[config.mk]
export PLATFORM = asap7
export DESIGN_NAME = adpll_lock_detect_flat
export DESIGN_NICKNAME = d
export VERILOG_FILES = /design/src/rtl/adpll_lock_detect_pkg.sv /design/src/rtl/adpll_lock_detect_if.sv /design/src/rtl/adpll_lock_detect_edge_sync.sv /design/src/rtl/adpll_lock_detect.sv /design/src/flat_wrapper.sv
export SDC_FILE = /design/constraint.sdc
export NUM_CORES = 1
export LEC_CHECK = 0
export ABC_CLOCK_PERIOD_IN_PS = 300
export BUFFER_PORTS_ARGS = -buffer_cell BUFx2_ASAP7_75t_R
export CORE_UTILIZATION = 54
export CORNER = TC
export CTS_CLUSTER_DIAMETER = 15
export DETAILED_ROUTE_END_ITERATION = 8
export PLACE_DENSITY_LB_ADDON = 0.12
export REMOVE_ABC_BUFFERS = 1
export SYNTH_ARGS = -nofsm -noshare
export SYNTH_HDL_FRONTEND = slang
export SYNTH_SLANG_ARGS = --single-unit
[constraint.sdc]
# times in ps, capacitances in fF
create_clock -name clk -period 300 [get_ports clk]
set_clock_uncertainty 10 [all_clocks]
set_input_delay 30 -clock clk [delete_from_list [all_inputs] [get_ports clk]]
set_output_delay 30 -clock clk [all_outputs]
set_load 1 [all_outputs]
[src/rtl/adpll_lock_detect_pkg.sv]
// Shared types and constants for the ADPLL lock detector and the filter-side blocks.
package adpll_pkg;

  typedef enum logic {
    SEARCH = 1'b0,
    LOCKED = 1'b1
  } lock_state_t;

  localparam int CNT_W_DEF = 8;

  // Signed frequency error: one extra bit over the edge counters.
  localparam int ERR_W = CNT_W_DEF + 1;

  typedef logic signed [ERR_W-1:0] freq_err_t;

endpackage

[src/rtl/adpll_lock_detect_if.sv]
// Monitor-side bundle: the two measured clocks and clear in, error/lock status out.
interface adpll_lock_detect_if #(
  parameter int CNT_W = adpll_pkg::CNT_W_DEF
);

  logic                   clk_ref;
  logic                   fb_clk;
  logic                   clr;
  logic signed [CNT_W:0]  freq_err;
  logic                   err_valid;
  logic                   locked;
  logic                   lost_lock;
  logic                   ref_lost;

  modport master (
    output clk_ref, fb_clk, clr,
    input  freq_err, err_valid, locked, lost_lock, ref_lost
  );

  modport slave (
    input  clk_ref, fb_clk, clr,
    output freq_err, err_valid, locked, lost_lock, ref_lost
  );

endinterface

[src/rtl/adpll_lock_detect_edge_sync.sv]
// Three-flop synchronizer for an asynchronous clock input with a one-cycle
// rising-edge pulse taken between the second and third flops.
module edge_sync (
  input  logic clk,
  input  logic rst_n,
  input  logic clr,
  input  logic din,
  output logic edge_pulse
);

  logic [2:0] sync_reg;

  always_ff @(posedge clk) begin
    if (!rst_n || clr) begin
      sync_reg <= '0;
    end else begin
      sync_reg <= {sync_reg[1:0], din};
    end
  end

  assign edge_pulse = sync_reg[1] & ~sync_reg[2];

endmodule

[src/rtl/adpll_lock_detect.sv]
// Counts feedback edges over a window of reference edges, reports the signed
// frequency error per window and tracks lock with a SEARCH/LOCKED state machine.
module adpll_lock_detect
  import adpll_pkg::*;
#(
  parameter int WIN_LEN     = 64,
  parameter int CNT_W       = CNT_W_DEF,
  parameter int TOL         = 1,
  parameter int LOCK_WINS   = 4,
  parameter int UNLOCK_WINS = 2,
  parameter int TIMEOUT     = 1023
) (
  input logic               clk,
  input logic               rst_n,
  adpll_lock_detect_if.slave bus
);

  localparam int EW   = CNT_W + 1;
  localparam int TO_W = $clog2(TIMEOUT + 1);
  localparam int GW   = $clog2(LOCK_WINS + 1);
  localparam int BW   = $clog2(UNLOCK_WINS + 1);

  localparam logic [CNT_W-1:0]      CNT_MAX  = '1;
  localparam logic [CNT_W-1:0]      WIN_LAST = CNT_W'(WIN_LEN - 1);
  localparam logic signed [EW-1:0]  WIN_S    = EW'(WIN_LEN);
  localparam logic signed [EW-1:0]  TOL_S    = EW'(TOL);
  localparam logic [TO_W-1:0]       TO_LIM   = TO_W'(TIMEOUT);
  localparam logic [GW-1:0]         GOOD_LAST = GW'(LOCK_WINS - 1);
  localparam logic [BW-1:0]         BAD_LAST  = BW'(UNLOCK_WINS - 1);

  // Bit 0: reference, bit 1: feedback.
  logic [1:0] async_in;
  logic [1:0] edge_vec;
  logic       ref_edge;
  logic       fb_edge;

  assign async_in = {bus.fb_clk, bus.clk_ref};

  generate
    for (genvar gi = 0; gi < 2; gi++) begin : g_sync
      edge_sync u_sync (
        .clk        (clk),
        .rst_n      (rst_n),
        .clr        (bus.clr),
        .din        (async_in[gi]),
        .edge_pulse (edge_vec[gi])
      );
    end
  endgenerate

  assign ref_edge = edge_vec[0];
  assign fb_edge  = edge_vec[1];

  logic [CNT_W-1:0]     ref_cnt_reg, ref_cnt_next;
  logic [CNT_W-1:0]     fb_cnt_reg, fb_cnt_next;
  logic [CNT_W-1:0]     fb_final;
  logic [TO_W-1:0]      to_cnt_reg, to_cnt_next;
  logic signed [EW-1:0] freq_err_reg, freq_err_next;
  logic signed [EW-1:0] err_calc;
  logic                 err_valid_reg, err_valid_next;
  logic                 ref_lost_reg, ref_lost_next;
  logic                 win_close;
  logic                 to_hit;
  logic                 win_good;

  // An fb edge coinciding with the closing ref edge still belongs to this window.
  assign fb_final  = (fb_edge && (fb_cnt_reg != CNT_MAX)) ? fb_cnt_reg + 1'b1 : fb_cnt_reg;
  assign err_calc  = $signed({1'b0, fb_final}) - WIN_S;
  assign win_good  = (err_calc <= TOL_S) && (err_calc >= -TOL_S);
  assign win_close = ref_edge && (ref_cnt_reg == WIN_LAST);
  // Stays asserted while the reference is missing, holding the counters cleared.
  assign to_hit    = !ref_edge && (to_cnt_reg >= TO_LIM - 1'b1);

  always_comb begin
    ref_cnt_next   = ref_cnt_reg;
    fb_cnt_next    = fb_final;
    to_cnt_next    = to_cnt_reg;
    freq_err_next  = freq_err_reg;
    err_valid_next = 1'b0;
    ref_lost_next  = ref_lost_reg;
    if (ref_edge) begin
      to_cnt_next   = '0;
      ref_lost_next = 1'b0;
    end else if (to_cnt_reg != TO_LIM) begin
      to_cnt_next = to_cnt_reg + 1'b1;
    end
    if (to_hit) begin
      ref_cnt_next  = '0;
      fb_cnt_next   = '0;
      ref_lost_next = 1'b1;
    end else if (win_close) begin
      ref_cnt_next   = '0;
      fb_cnt_next    = '0;
      freq_err_next  = err_calc;
      err_valid_next = 1'b1;
    end else if (ref_edge) begin
      ref_cnt_next = ref_cnt_reg + 1'b1;
    end
  end

  always_ff @(posedge clk) begin
    if (!rst_n || bus.clr) begin
      ref_cnt_reg   <= '0;
      fb_cnt_reg    <= '0;
      to_cnt_reg    <= '0;
      freq_err_reg  <= '0;
      err_valid_reg <= 1'b0;
      ref_lost_reg  <= 1'b0;
    end else begin
      ref_cnt_reg   <= ref_cnt_next;
      fb_cnt_reg    <= fb_cnt_next;
      to_cnt_reg    <= to_cnt_next;
      freq_err_reg  <= freq_err_next;
      err_valid_reg <= err_valid_next;
      ref_lost_reg  <= ref_lost_next;
    end
  end

  lock_state_t     state_reg, state_next;
  logic [GW-1:0]   good_cnt_reg, good_cnt_next;
  logic [BW-1:0]   bad_cnt_reg, bad_cnt_next;
  logic            lost_lock_reg, lost_lock_next;

  always_ff @(posedge clk) begin
    if (!rst_n || bus.clr) begin
      state_reg     <= SEARCH;
      good_cnt_reg  <= '0;
      bad_cnt_reg   <= '0;
      lost_lock_reg <= 1'b0;
    end else begin
      state_reg     <= state_next;
      good_cnt_reg  <= good_cnt_next;
      bad_cnt_reg   <= bad_cnt_next;
      lost_lock_reg <= lost_lock_next;
    end
  end

  // Evaluated in the same edge that registers err_valid, so locked moves with it.
  always_comb begin
    state_next     = state_reg;
    good_cnt_next  = good_cnt_reg;
    bad_cnt_next   = bad_cnt_reg;
    lost_lock_next = 1'b0;
    if (to_hit) begin
      state_next     = SEARCH;
      good_cnt_next  = '0;
      bad_cnt_next   = '0;
      lost_lock_next = (state_reg == LOCKED);
    end else if (win_close) begin
      case (state_reg)
        SEARCH: begin
          if (!win_good) begin
            good_cnt_next = '0;
          end else if (good_cnt_reg == GOOD_LAST) begin
            state_next    = LOCKED;
            good_cnt_next = '0;
          end else begin
            good_cnt_next = good_cnt_reg + 1'b1;
          end
        end
        LOCKED: begin
          if (win_good) begin
            bad_cnt_next = '0;
          end else if (bad_cnt_reg == BAD_LAST) begin
            state_next     = SEARCH;
            bad_cnt_next   = '0;
            lost_lock_next = 1'b1;
          end else begin
            bad_cnt_next = bad_cnt_reg + 1'b1;
          end
        end
        default: state_next = SEARCH;
      endcase
    end
  end

  assign bus.freq_err  = freq_err_reg;
  assign bus.err_valid = err_valid_reg;
  assign bus.locked    = (state_reg == LOCKED);
  assign bus.lost_lock = lost_lock_reg;
  assign bus.ref_lost  = ref_lost_reg;

endmodule

[src/flat_wrapper.sv]
// flat-port wrapper written by rule: the top's interface ports become plain ports
module adpll_lock_detect_flat import adpll_pkg::*;
#(
  parameter int WIN_LEN     = 64,
  parameter int CNT_W       = CNT_W_DEF,
  parameter int TOL         = 1,
  parameter int LOCK_WINS   = 4,
  parameter int UNLOCK_WINS = 2,
  parameter int TIMEOUT     = 1023
)
  (clk, rst_n, bus_clk_ref, bus_fb_clk, bus_clr, bus_freq_err, bus_err_valid, bus_locked, bus_lost_lock, bus_ref_lost);
  adpll_lock_detect_if #(.CNT_W(CNT_W)) bus_i ();
  input logic clk;
  input logic rst_n;
  input wire logic [$bits(bus_i.clk_ref)-1:0] bus_clk_ref;
  input wire logic [$bits(bus_i.fb_clk)-1:0] bus_fb_clk;
  input wire logic [$bits(bus_i.clr)-1:0] bus_clr;
  output wire logic [$bits(bus_i.freq_err)-1:0] bus_freq_err;
  output wire logic [$bits(bus_i.err_valid)-1:0] bus_err_valid;
  output wire logic [$bits(bus_i.locked)-1:0] bus_locked;
  output wire logic [$bits(bus_i.lost_lock)-1:0] bus_lost_lock;
  output wire logic [$bits(bus_i.ref_lost)-1:0] bus_ref_lost;
  assign bus_i.clk_ref = bus_clk_ref;
  assign bus_i.fb_clk = bus_fb_clk;
  assign bus_i.clr = bus_clr;
  assign bus_freq_err = bus_i.freq_err;
  assign bus_err_valid = bus_i.err_valid;
  assign bus_locked = bus_i.locked;
  assign bus_lost_lock = bus_i.lost_lock;
  assign bus_ref_lost = bus_i.ref_lost;
  adpll_lock_detect #(.WIN_LEN(WIN_LEN), .CNT_W(CNT_W), .TOL(TOL), .LOCK_WINS(LOCK_WINS), .UNLOCK_WINS(UNLOCK_WINS), .TIMEOUT(TIMEOUT)) u_core (.clk(clk), .rst_n(rst_n), .bus(bus_i));
endmodule
### Yosys cells after proc, flatten, opt, wreduce, memory -nomap -nowiden

Cells that the tools add are included.

* memory bits (read-only): 0
* latch bits: 0
* input bits: 5
* output and inout port bits: 13
* memory bits (writable): 0
* memories kept: 0
* register bits: 50
* logic and storage cells: 64

* multipliers: 0
* add/subtract/negate cells: 6
* bitwise gates (word level): 6
* div/mod/pow operators: 0
* eq/ne operators: 5
* shift-type cells: 0
* $lt $le $gt $ge: 3
* muxes and demuxes: 18
* reductions and logical operators: 14

Operator list (number)
* $add A8 B1 Y8 const B: 2
* $mux W1: 12
* $add A10 B1 Y10 const B: 1
* $ge A10 B10 Y1 const B: 1
* $ne A10 B10 Y1 const B: 1
* $ge A9 B1 Y1 const B: 1
* $le A9 B2 Y1 const B: 1
* $sub A8 B7 Y9 const B: 1
* $eq A8 B6 Y1 const B: 1
* $mux W8: 1
* $ne A8 B8 Y1 const B: 1
* $mux W3: 2
* $reduce_and A2 Y1: 3
* $logic_and A1 B1 Y1: 4
* $mux W2: 2
* $not A1 Y1: 4
* $reduce_or A2 Y1: 2
* $add A3 B1 Y3 const B: 1
* $eq A3 B2 Y1 const B: 1
* $reduce_or A3 Y1: 1
* $add A2 B1 Y2 const B: 1
* $and A1 B1 Y1: 2
* $eq A2 B1 Y1 const B: 1
* $logic_not A1 Y1: 2
* 3 further kinds: 3

### Depth between registers and ports, before layout

Gate-level depths: netlist (run 1).

* depth after elaboration: 11
* mapped depth: 8

### Modules after synthesis

A second synthesis (run 1) with hierarchy kept.

* cell total of the unflattened synthesis: 257
* area total of the unflattened synthesis: 33.694 sq um

By module, submodules not included
* adpll_lock_detect: area each 30.662 sq um, times used 1, sequential area each 12.830 sq um, cells an instance 237
* edge_sync: area each 1.516 sq um, times used 2, sequential area each 0.875 sq um, cells an instance 10

### Worst setup path before layout (run 1)

Ideal clock, no wire load.

* kind: reg-to-reg
* start point: reg u_core.fb_cnt_reg[1]
* end point: reg u_core.state_reg, in the netlist u_core.bus.locked
* data required time: 283.7 ps
* arrival: 314.7 ps
* cell stages (with the launch flop): 8
* setup slack: -31.1 ps
* path buffers: 0
* cell sequence: DFFHQNx1 -> OR3x1 -> OR4x1 -> AO21x2 -> AND4x1 -> AO31x2 -> OR4x1 -> AO32x1

* word-level cells in the longest chain between the ends: 8
* elaborated cells on any way between the ends: 11
* classes of those cells: add/sub: 2; order compare: 2; eq/ne: 1; mux: 4; reduce/logical: 2

Ends and longest elaborated chain
* start: declaration: RTL line adpll_lock_detect.sv:55 `logic [CNT_W-1:0] fb_cnt_reg, fb_cnt_next;`
* start signal: assignment: RTL line adpll_lock_detect.sv:111 `fb_cnt_reg <= fb_cnt_next;`
* branches (longest 2 deep; another with $add A8 B1 Y8)
* $mux W8 (*): RTL line adpll_lock_detect.sv:67 `assign fb_final = (fb_edge && (fb_cnt_reg != CNT_MAX)) ? fb_cnt_reg + 1'b1 : fb_cnt_reg;`
* $sub A8 B7 Y9 (*): RTL line adpll_lock_detect.sv:68 `assign err_calc = $signed({1'b0, fb_final}) - WIN_S;`
* $le A9 B2 Y1 / $ge A9 B1 Y1 (equally long branches): RTL line adpll_lock_detect.sv:69 `assign win_good = (err_calc <= TOL_S) && (err_calc >= -TOL_S);`
* $logic_and A1 B1 Y1 (*): RTL line adpll_lock_detect.sv:69
* $mux W1, on equally long branches: RTL line adpll_lock_detect.sv:162, adpll_lock_detect.sv:152
* $pmux W1 S2 (*): RTL line adpll_lock_detect.sv:150 `case (state_reg)`
* end signal: assignment: RTL line adpll_lock_detect.sv:131 `state_reg <= state_next;`
* end: declaration: RTL line adpll_lock_detect.sv:119 `lock_state_t state_reg, state_next;`

Mark *: on every way between the ends.
A chain may end at the register's enable or synchronous reset.

### Worst setup path in the final report (run 1)

* start point: reg u_core.fb_cnt_reg[1]
* end point: reg u_core.good_cnt_reg[1]

* word-level cells in the longest chain between the ends: 7
* elaborated cells on any way between the ends: 9
* classes of those cells: add/sub: 2; order compare: 2; eq/ne: 1; mux: 2; reduce/logical: 2

Ends and longest elaborated chain
* branches (longest 2 deep; another with $add A8 B1 Y8)
* $mux W8 (*): RTL line adpll_lock_detect.sv:67
* $sub A8 B7 Y9 (*): RTL line adpll_lock_detect.sv:68
* $le A9 B2 Y1 / $ge A9 B1 Y1 (equally long branches): RTL line adpll_lock_detect.sv:69
* $logic_and A1 B1 Y1 (*): RTL line adpll_lock_detect.sv:69
* $mux W3 (*): RTL line adpll_lock_detect.sv:152 `if (!win_good) begin`
* end signal: assignment: RTL line adpll_lock_detect.sv:132 `good_cnt_reg <= good_cnt_next;`
* end: declaration: RTL line adpll_lock_detect.sv:120 `logic [GW-1:0] good_cnt_reg, good_cnt_next;`

Marks and branches as above.

==> results.yml, run 1 <==
run_status:
  status: "complete, but fails checks"
  violations: "negative setup slack"
setup_path:
  cp-end-kind: "register"
  startpoint_type: "register"
  critical_path_required_ps: 336
  crit_fanout: 7
  arrival_ps: 354
  critPathKind: "register to register"
layout:
  diodes: 0
  fin_util: 0.6917
  fin_cells: 376
  area_growth_pct: 22.60
  drive_gt1_frac: 0.4188
  largest_register_ffs: 10
  num-fill-cells: 323
  final_nets: 324
sta:
  clock.fmax_ghz: 3.145
  worst_slew_margin_rel: 0.7872
  setup_viol: 6
  worst_pin_slew_ps: 68.09
  period_needed_ps: 317.9
  final_max_slew_viol_count: 0
  setup_slack_ps: -17.94
  holdWs_ps: 4.463
  hold_viol: 0
  rsz0062_at_grt: "true"
  finalCritPeriodShare: 1.060
detailed_routing:
  drt-initial-drc-count: 40
  drtAntennaViolNets: 0
  vias: 2397
  drc: 0
  vias_per_cell: 6.375
  routed_wl_um: 551
  dr.pass1.iters: 4
  wl_per_cell_um: 1.465
die:
  rows: 28
  die_w_um: 9.837
  core_um2: 58.79
  initial_utilization: 0.5642
  dieArea_um2: 96.77
  die_h_um: 9.837
  ios: 18
clock_tree:
  clkLatencyLatePin_ps: 59
  clk_transition_reported_paths_ps: 47
  cts_sinks: 50
  cts_buffer_depth: 2
  cts_tree: "built"
  numCtsBuffers: 5
  clockRootBuffer: "BUFx2"
  htree_levels: 2
pwr:
  powerDensity_nw_per_um2: 7569
  cellLeakagePower_nw: 42.81
  peakVddDrop_mv: 2.202
yosys:
  ys_async_sr_fraction: 0
  ys_seq_area_frac: 0.4396
  syn_area_um2: 33.17
  synthCells: 251
  synth_ff_type: "DFFHQNx1"
  yosysUniqueCellTypes: 29
  ys_warn_count: 1
  yosys_register_bits: 50
  avgSynthCellArea_um2: 0.1321
place:
  io_buffers: 17
  hpwl_um: 412.6
  gp_congestion: 0.5324
  dpl_worst_slack_ps: -21.46
  placed_cells: 350
grt:
  gr-usage-m4: 0.02580
  first_global_vias: 2131
  grt_first_pass_wirelength_um: 925
  grt_max_degree: 16
  busiest_layer: "M2"
  grt_overflow: 0
  grt.m2_usage: 0.1801
  grt_usage: 0.07295
  use_m3: 0.1316
worst_hold_path:
  hold_path.class: "primary input to register"
job:
  cap_violations: 0
==> what timing repair did <==
item | in CTS | in global routing
pin swaps | 8 | 3
gates resized for setup | 0 | 1
setup buffers | 2 | 6
gates cloned | 0 | 0
endpoints found under the hold margin | 6 | 0
hold buffers | 10 | 0
endpoints found under the setup margin | 7 | 13
==> where the power goes <==
part	switching, mW	total, mW	internal, mW	leakage [nW]
clock	0.0635	0.100	0.0365	0.844
sequential	0.000831	0.197	0.196	11.0
combinational	0.00591	0.0107	0.00479	31.0
==> worst paths after layout <==
kind | end | slack (ps) | depth (start not counted) | from
max | u_core.good_cnt_reg[1] | -18 | 8 | u_core.fb_cnt_reg[1]
min | u_core.g_sync[0].u_sync.sync_reg[2] | 4 | 4 | bus_clr
max reg2reg | u_core.good_cnt_reg[1] | -18 | 8 | u_core.fb_cnt_reg[1]
min reg2reg | u_core.g_sync[0].u_sync.sync_reg[1] | 38 | 1 | u_core.g_sync[0].u_sync.sync_reg[0]
==> layout make-up <==
| cell class | instances | area, um^2 | area share |
|---|---|---|---|
| multi-input combinational | 163 | 16.58 | 0.4077 |
| inverter | 30 | 1.312 | 0.03227 |
| clock inverter | 1 | 0.1021 | 0.002510 |
| sequential | 50 | 14.58 | 0.3586 |
| timing repair buffer | 69 | 5.817 | 0.1431 |
| tap | 56 | 1.633 | 0.04016 |
| clock buffer | 7 | 0.6415 | 0.01578 |
==> cell families after synthesis <==
family | count (synthesis) | synth area share
AOI/OAI and AO/OA | 44 | 0.1521
xor gates and xnor gates | 8 | 0.03868
buffers and inverters | 38 | 0.06110
DFF | 50 | 0.4396
and+or+nand+nor | 111 | 0.3086
==> stage by stage <==
| stage | setup TNS [ps] | cell area [um^2] | power [mW] |
|---|---|---|---|
| finish | -61.66 | 40.66 | 0.3078 |
| global route | -111.6 | 40.66 | 0.3144 |
| CTS | -59.53 | 40.12 | 0.3089 |
| floorplan | -223.6 | 32.46 | 0.2120 |
| detailed placement | -84.73 | 38.42 | 0.2152 |
| global placement | -47.10 | 38.42 | 0.2151 |
==> cell usage in the layout, fill, tap and decap left out <==
cell	netlist	routed
OR2x2	8	8
XNOR2x2	3	3
AO22x1	1	1
AOI211x1	2	2
AOI21x1	2	2
AND3x1	20	20
AO32x1	2	2
OR4x1	6	6
BUFx10	0	1
AO21x1	7	7
OR5x1	2	2
XOR2x2	5	5
INVx1	30	30
AND4x1	5	5
AND2x2	17	17
NAND2x1	19	19
NOR2x1	13	13
AO21x2	1	1
NOR3x1	3	3
INVx5	0	1
OA21x2	8	8
BUFx2	5	33
AO31x2	1	1
OA211x2	13	13
OAI21x1	7	7
AND5x1	3	3
OR3x2	0	1
OR3x1	15	14
BUFx3	1	39
DFFHQNx1	50	50
BUFx6f	1	3
==> Yosys cell counts (all sizes together) (3+ instances only) <==
master,n,share of area
INV,30,0.040
OA21,8,0.025
BUF,8,0.022
OR2,8,0.021
AND2,17,0.045
OAI21,7,0.025
XNOR2,3,0.015
AND4,5,0.015
AO21,8,0.022
AND5,3,0.011
NOR3,3,0.015
OR3,15,0.040
NAND2,19,0.050
DFFHQN,50,0.44
NOR2,13,0.034
AND3,20,0.053
XOR2,5,0.024
OA211,13,0.046
OR4,6,0.018
==> layer usage <==
layer / part of all wire / up-vias / wire length, um
M5: 0.016 / 0 / 9
M4: 0.069 / 16 / 38
M1: - / 990 / -
M6: 0 / 0 / 0
M3: 0.45 / 97 / 250
M2: 0.46 / 1294 / 252
M7: 0 / - / 0
==> critical path, stage by stage, from the launching register on <==
cell      delay [ps]
DFFHQNx1          61
OR3x1             38
BUFx3             23
OA211x2           31
AOI211x1          15
AND4x1            33
AO31x2            35
AND5x1            43
OR3x1             17
(Power assumes the default switching activity.)
==> run 2: changes to the inputs <==
--- a/config.mk
+++ b/config.mk
@@ -7,7 +7,7 @@
 export LEC_CHECK = 0
 export ABC_CLOCK_PERIOD_IN_PS = 300
 export BUFFER_PORTS_ARGS = -buffer_cell BUFx2_ASAP7_75t_R
-export CORE_UTILIZATION = 54
+export CORE_UTILIZATION = 35
 export CORNER = TC
 export CTS_CLUSTER_DIAMETER = 15
 export DETAILED_ROUTE_END_ITERATION = 8
==> results.yml, run 2 (synthesized netlist as in run 1, its figures left out) <==
sta:
  final_max_slew_viol_count: 0
  hold_viol: 0
  period_needed_ps: 320.7
  setup_slack_ps: -20.66
  holdWs_ps: 6.382
  finalCritPeriodShare: 1.069
  setup_viol: 7
  clock.fmax_ghz: 3.119
  worst_slew_margin_rel: 0.7877
  rsz0062_at_grt: "true"
  worst_pin_slew_ps: 67.94
die:
  die_h_um: 11.73
  die_w_um: 11.73
  ios: 18
  rows: 35
  initial_utilization: 0.3631
  dieArea_um2: 137.7
  core_um2: 91.34
worst_hold_path:
  hold_path.class: "primary input to register"
  hold_path_depth: 4
detailed_routing:
  routed_wl_um: 582
  vias_per_cell: 5.669
  drc: 0
  drtAntennaViolNets: 0
  highest_layer: "M5"
  dr.pass1.iters: 3
  dr_wl_m4_um: 30
  wl_per_cell_um: 1.470
  wl_m2_um: 286
  vias: 2245
  drt-initial-drc-count: 69
  dr_wl_m3_um: 256
clock_tree:
  htree_levels: 2
  cts_tree: "built"
  numCtsBuffers: 5
  clkLatencyLatePin_ps: 60
  clk_transition_reported_paths_ps: 51
  cts_buffer_depth: 2
  clockRootBuffer: "BUFx2"
  cts_sinks: 50
grt:
  grt_overflow: 0
  grt_max_degree: 17
  first_global_vias: 2125
  grt_first_pass_wirelength_um: 965
  grt_usage: 0.05447
setup_path:
  critical_path_required_ps: 333
  cp-end-kind: "register"
  arrival_ps: 354
  worst_r2r_path_depth: 7
  critPathKind: "register to register"
  crit_fanout: 7
  startpoint_type: "register"
pwr:
  power_frac_seq: 0.546
  peakVddDrop_mv: 4.158
  cellLeakagePower_nw: 44.32
  power_frac_comb: 0.031
  switching_power_uw: 75.12
  switching_share: 0.2082
  p_int_uw: 285.7
  powerDensity_nw_per_um2: 8593
  clkPwrFrac: 0.423
run_status:
  status: "complete, but fails checks"
  violations: "negative setup slack"
place:
  gp_congestion: 0.5149
  io_buffers: 17
  placed_cells: 373
  dpl_worst_slack_ps: -22.30
  hpwl_um: 441.7
layout:
  largest_register_ffs: 10
  final_nets: 330
  area_growth_pct: 26.60
  mostFrequentLayoutCells: "DFFHQNx1 (50), BUFx3 (48), BUFx2 (32), INVx1 (30), AND3x1 (20)"
  diodes: 0
  layout_commonest_cell: "DFFHQNx1"
  fin_cells: 396
  drive_gt1_frac: 0.4294
job:
  cap_violations: 0
run 2: path summary, 6_finish.rpt:
check,startpoint,endpoint,slack [ps]
worst max-delay path,u_core.fb_cnt_reg[1],u_core.bus.lost_lock,-21
worst min-delay path,rst_n,u_core.g_sync[0].u_sync.sync_reg[0],6
worst max register to register,u_core.fb_cnt_reg[1],u_core.bus.lost_lock,-21
worst min register to register,u_core.g_sync[1].u_sync.sync_reg[0],u_core.g_sync[1].u_sync.sync_reg[1],38
run 2: worst max-delay path, stage by stage (launching register included):
cell and delay (ps):
DFFHQNx1 62, OR3x1 39, OR4x1 54, AO21x2 35
AND4x1 20, AO31x2 28, OR4x1 40, AOI211x1 16
run 2: cell type report:
cell class,instances,area [um^2]
inverters,30,1.312
fillers,485,49.35
clock inverters,1,0.07290
multi-input cells,163,16.58
flip-flops and latches,50,14.58
repair buffers,75,6.167
clock buffers,7,1.239
well taps,70,2.041
run 2: timing repair:
item,4_1_cts,5_1_grt
endpoints found under the setup margin,9,8
hold endpoints to repair,4,0
setup buffers,3,2
gates cloned,0,0
hold buffers,10,0
gates resized for setup,1,0
pin swaps,6,6
run 2: power groups by stage:
stage | Clock, mW | Sequential (mW) | Combinational [mW]
6_report | 0.153 | 0.197 | 0.0111
5_1_grt | 0.159 | 0.197 | 0.0119
4_1_cts | 0.154 | 0.197 | 0.0113
3_5_place_dp | 0 | 0.206 | 0.00946
3_3_place_gp | 0 | 0.206 | 0.00935
2_1_floorplan | 0 | 0.206 | 0.00570
run 2: per-stage QoR:
step	area (um^2)	total power [mW]	util	TNS [ps]
5_1_grt	41.99	0.3682	0.4597	-134.3
4_1_cts	41.82	0.3627	0.4578	-82.38
3_3_place_gp	39.50	0.2156	0.4324	-63.36
2_1_floorplan	32.46	0.2120	-	-223.6
6_report	41.99	0.3608	0.4597	-80.39
3_5_place_dp	39.50	0.2158	0.4324	-90.16
run 2: layer usage:
metal | up-vias | global-route usage
M1 | 1002 | -
M2 | 1180 | 0.1350
M3 | 53 | 0.09989
M4 | 10 | 0.01822
M5 | 0 | 0.01339
M6 | 0 | 0
M7 | - | 0
==> run 3: changes to the inputs <==
--- a/config.mk
+++ b/config.mk
@@ -5,7 +5,7 @@
 export SDC_FILE = /design/constraint.sdc
 export NUM_CORES = 1
 export LEC_CHECK = 0
-export ABC_CLOCK_PERIOD_IN_PS = 300
+export ABC_CLOCK_PERIOD_IN_PS = 280
 export BUFFER_PORTS_ARGS = -buffer_cell BUFx2_ASAP7_75t_R
 export CORE_UTILIZATION = 35
 export CORNER = TC
==> constraint.sdc (replaced) <==
# times in ps, capacitances in fF
create_clock -name clk -period 280 [get_ports clk]
set_clock_uncertainty 10 [all_clocks]
set_input_delay 28 -clock clk [delete_from_list [all_inputs] [get_ports clk]]
set_output_delay 28 -clock clk [all_outputs]
set_load 1 [all_outputs]
==> results.yml, run 3 (synthesized netlist as in run 1, its figures left out) <==
grt:
  grt_overflow: 0
  grt_max_degree: 15
  grt_first_pass_wirelength_um: 955
  grt_usage: 0.05368
  first_global_vias: 2140
sta:
  period_needed_ps: 320.2
  setup_slack_ps: -40.21
  worst_pin_slew_ps: 54.72
  hold_viol: 0
  final_max_slew_viol_count: 0
  clock.fmax_ghz: 3.123
  finalCritPeriodShare: 1.144
  setup_viol: 9
  rsz0062_at_grt: "true"
  tns_ps: -250.6
  holdWs_ps: 4.227
  worst_slew_margin_rel: 0.8290
die:
  die_h_um: 11.73
  die_w_um: 11.73
  rows: 35
  ios: 18
  dieArea_um2: 137.7
  initial_utilization: 0.3631
  core_um2: 91.34
layout:
  mostFrequentLayoutCells: "BUFx3 (55), DFFHQNx1 (50), BUFx2 (33), INVx1 (30)"
  fin_util: 0.4707
  final_nets: 342
  drive_gt1_frac: 0.4497
  diodes: 0
  layout_commonest_cell: "BUFx3"
  largest_register_ffs: 10
  area_growth_pct: 29.63
setup_path:
  worst_r2r_path_depth: 8
  arrival_ps: 356
  startpoint_type: "register"
  cp-end-kind: "register"
  crit_fanout: 7
  critPathKind: "register to register"
  critical_path_required_ps: 316
detailed_routing:
  vias_per_cell: 5.828
  routed_wl_um: 586
  drtAntennaViolNets: 0
  dr.pass1.iters: 2
  drt-initial-drc-count: 58
  dr_wl_m3_um: 252
  vias: 2378
  wl_m2_um: 284
  drc: 0
  wl_per_cell_um: 1.436
  dr_wl_m4_um: 38
pwr:
  switching_share: 0.2217
  powerDensity_nw_per_um2: 7752
  p_int_uw: 259.4
  power_frac_seq: 0.633
  switching_power_uw: 73.91
  peakVddDrop_mv: 2.100
  p_total_uw: 333.3
  cellLeakagePower_nw: 47.13
  power_frac_comb: 0.038
  clkPwrFrac: 0.329
place:
  hpwl_um: 432.4
  io_buffers: 17
  gp_congestion: 0.5256
clock_tree:
  clk_transition_reported_paths_ps: 44
  htree_levels: 2
  cts_tree: "built"
  cts_buffer_depth: 2
  numCtsBuffers: 5
  clkLatencyLatePin_ps: 58
  clockRootBuffer: "BUFx2"
  cts_sinks: 50
job:
  cap_violations: 0
run_status:
  violations: "negative setup slack"
  status: "complete, but fails checks"
worst_hold_path:
  hold_path_depth: 4
  hold_path.class: "primary input to register"
run 3: cell types whose count changed in the layout (fill, tap and decap cells not counted), moves of 2 or more:
cell    previous run  this run
AND2x4             0         2
AND2x2            17        15
BUFx3             48        55
BUFx6f             0         5
BUFx24             2         0
run 3: path summary, 6_finish.rpt:
kind	slack, ps	end	from
setup / recovery	-40	u_core.bad_cnt_reg[0]	u_core.fb_cnt_reg[2]
hold / removal	4	u_core.g_sync[1].u_sync.sync_reg[2]	bus_clr
setup reg to reg	-40	u_core.bad_cnt_reg[0]	u_core.fb_cnt_reg[2]
hold reg to reg	37	u_core.bus.lost_lock	u_core.bus.locked
run 3: power groups by stage:
stage / Clock (mW) / Sequential [mW] / Combinational [mW]
finish: 0.110 / 0.211 / 0.0128
global route: 0.117 / 0.211 / 0.0135
CTS: 0.112 / 0.211 / 0.0124
detailed placement: 0 / 0.221 / 0.0103
global placement: 0 / 0.221 / 0.0104
floorplan: 0 / 0.221 / 0.00611
run 3: stage by stage:
stage / cell area, um^2 / std cells / setup WS, ps
3_3_place_gp: 40.08 / 379 / -36.79
5_1_grt: 43.00 / 408 / -49.48
3_5_place_dp: 40.08 / 379 / -40.77
4_1_cts: 42.19 / 402 / -38.05
6_report: 43.00 / 408 / -40.21
2_1_floorplan: 32.46 / 243 / -51.26
run 3: layer usage:
layer / track usage / vias up / share of wire
M2: 0.1351 / 1265 / 0.48
M7: 0 / - / 0
M4: 0.01881 / 11 / 0.065
M1: - / 1026 / -
M5: 0.01400 / 0 / 0.019
M6: 0 / 0 / 0
M3: 0.09539 / 76 / 0.43
run 3: critical path, stage by stage, from the launching register on:
cell and delay (ps):
DFFHQNx1 61, OR3x1 38, OR4x1 53, AO21x2 35, AND4x1 20, AO31x2 27
BUFx3 22, OAI21x1 12, OA211x2 27
run 3: final cells by class:
type                       instances  area, um^2
fill                             494       48.35
sequential                        50       14.58
inverter                          30       1.312
timing repair buffer              87       7.509
clock buffer                       8      0.7582
multi-input combinational        163       16.80
tap                               70       2.041
run 3: repair_timing:
action,CTS,global route
setup buffers,5,8
setup endpoints to repair,27,27
pin swaps,18,20
hold buffers,10,0
endpoints found under the hold margin,4,0
gates resized for setup,4,4
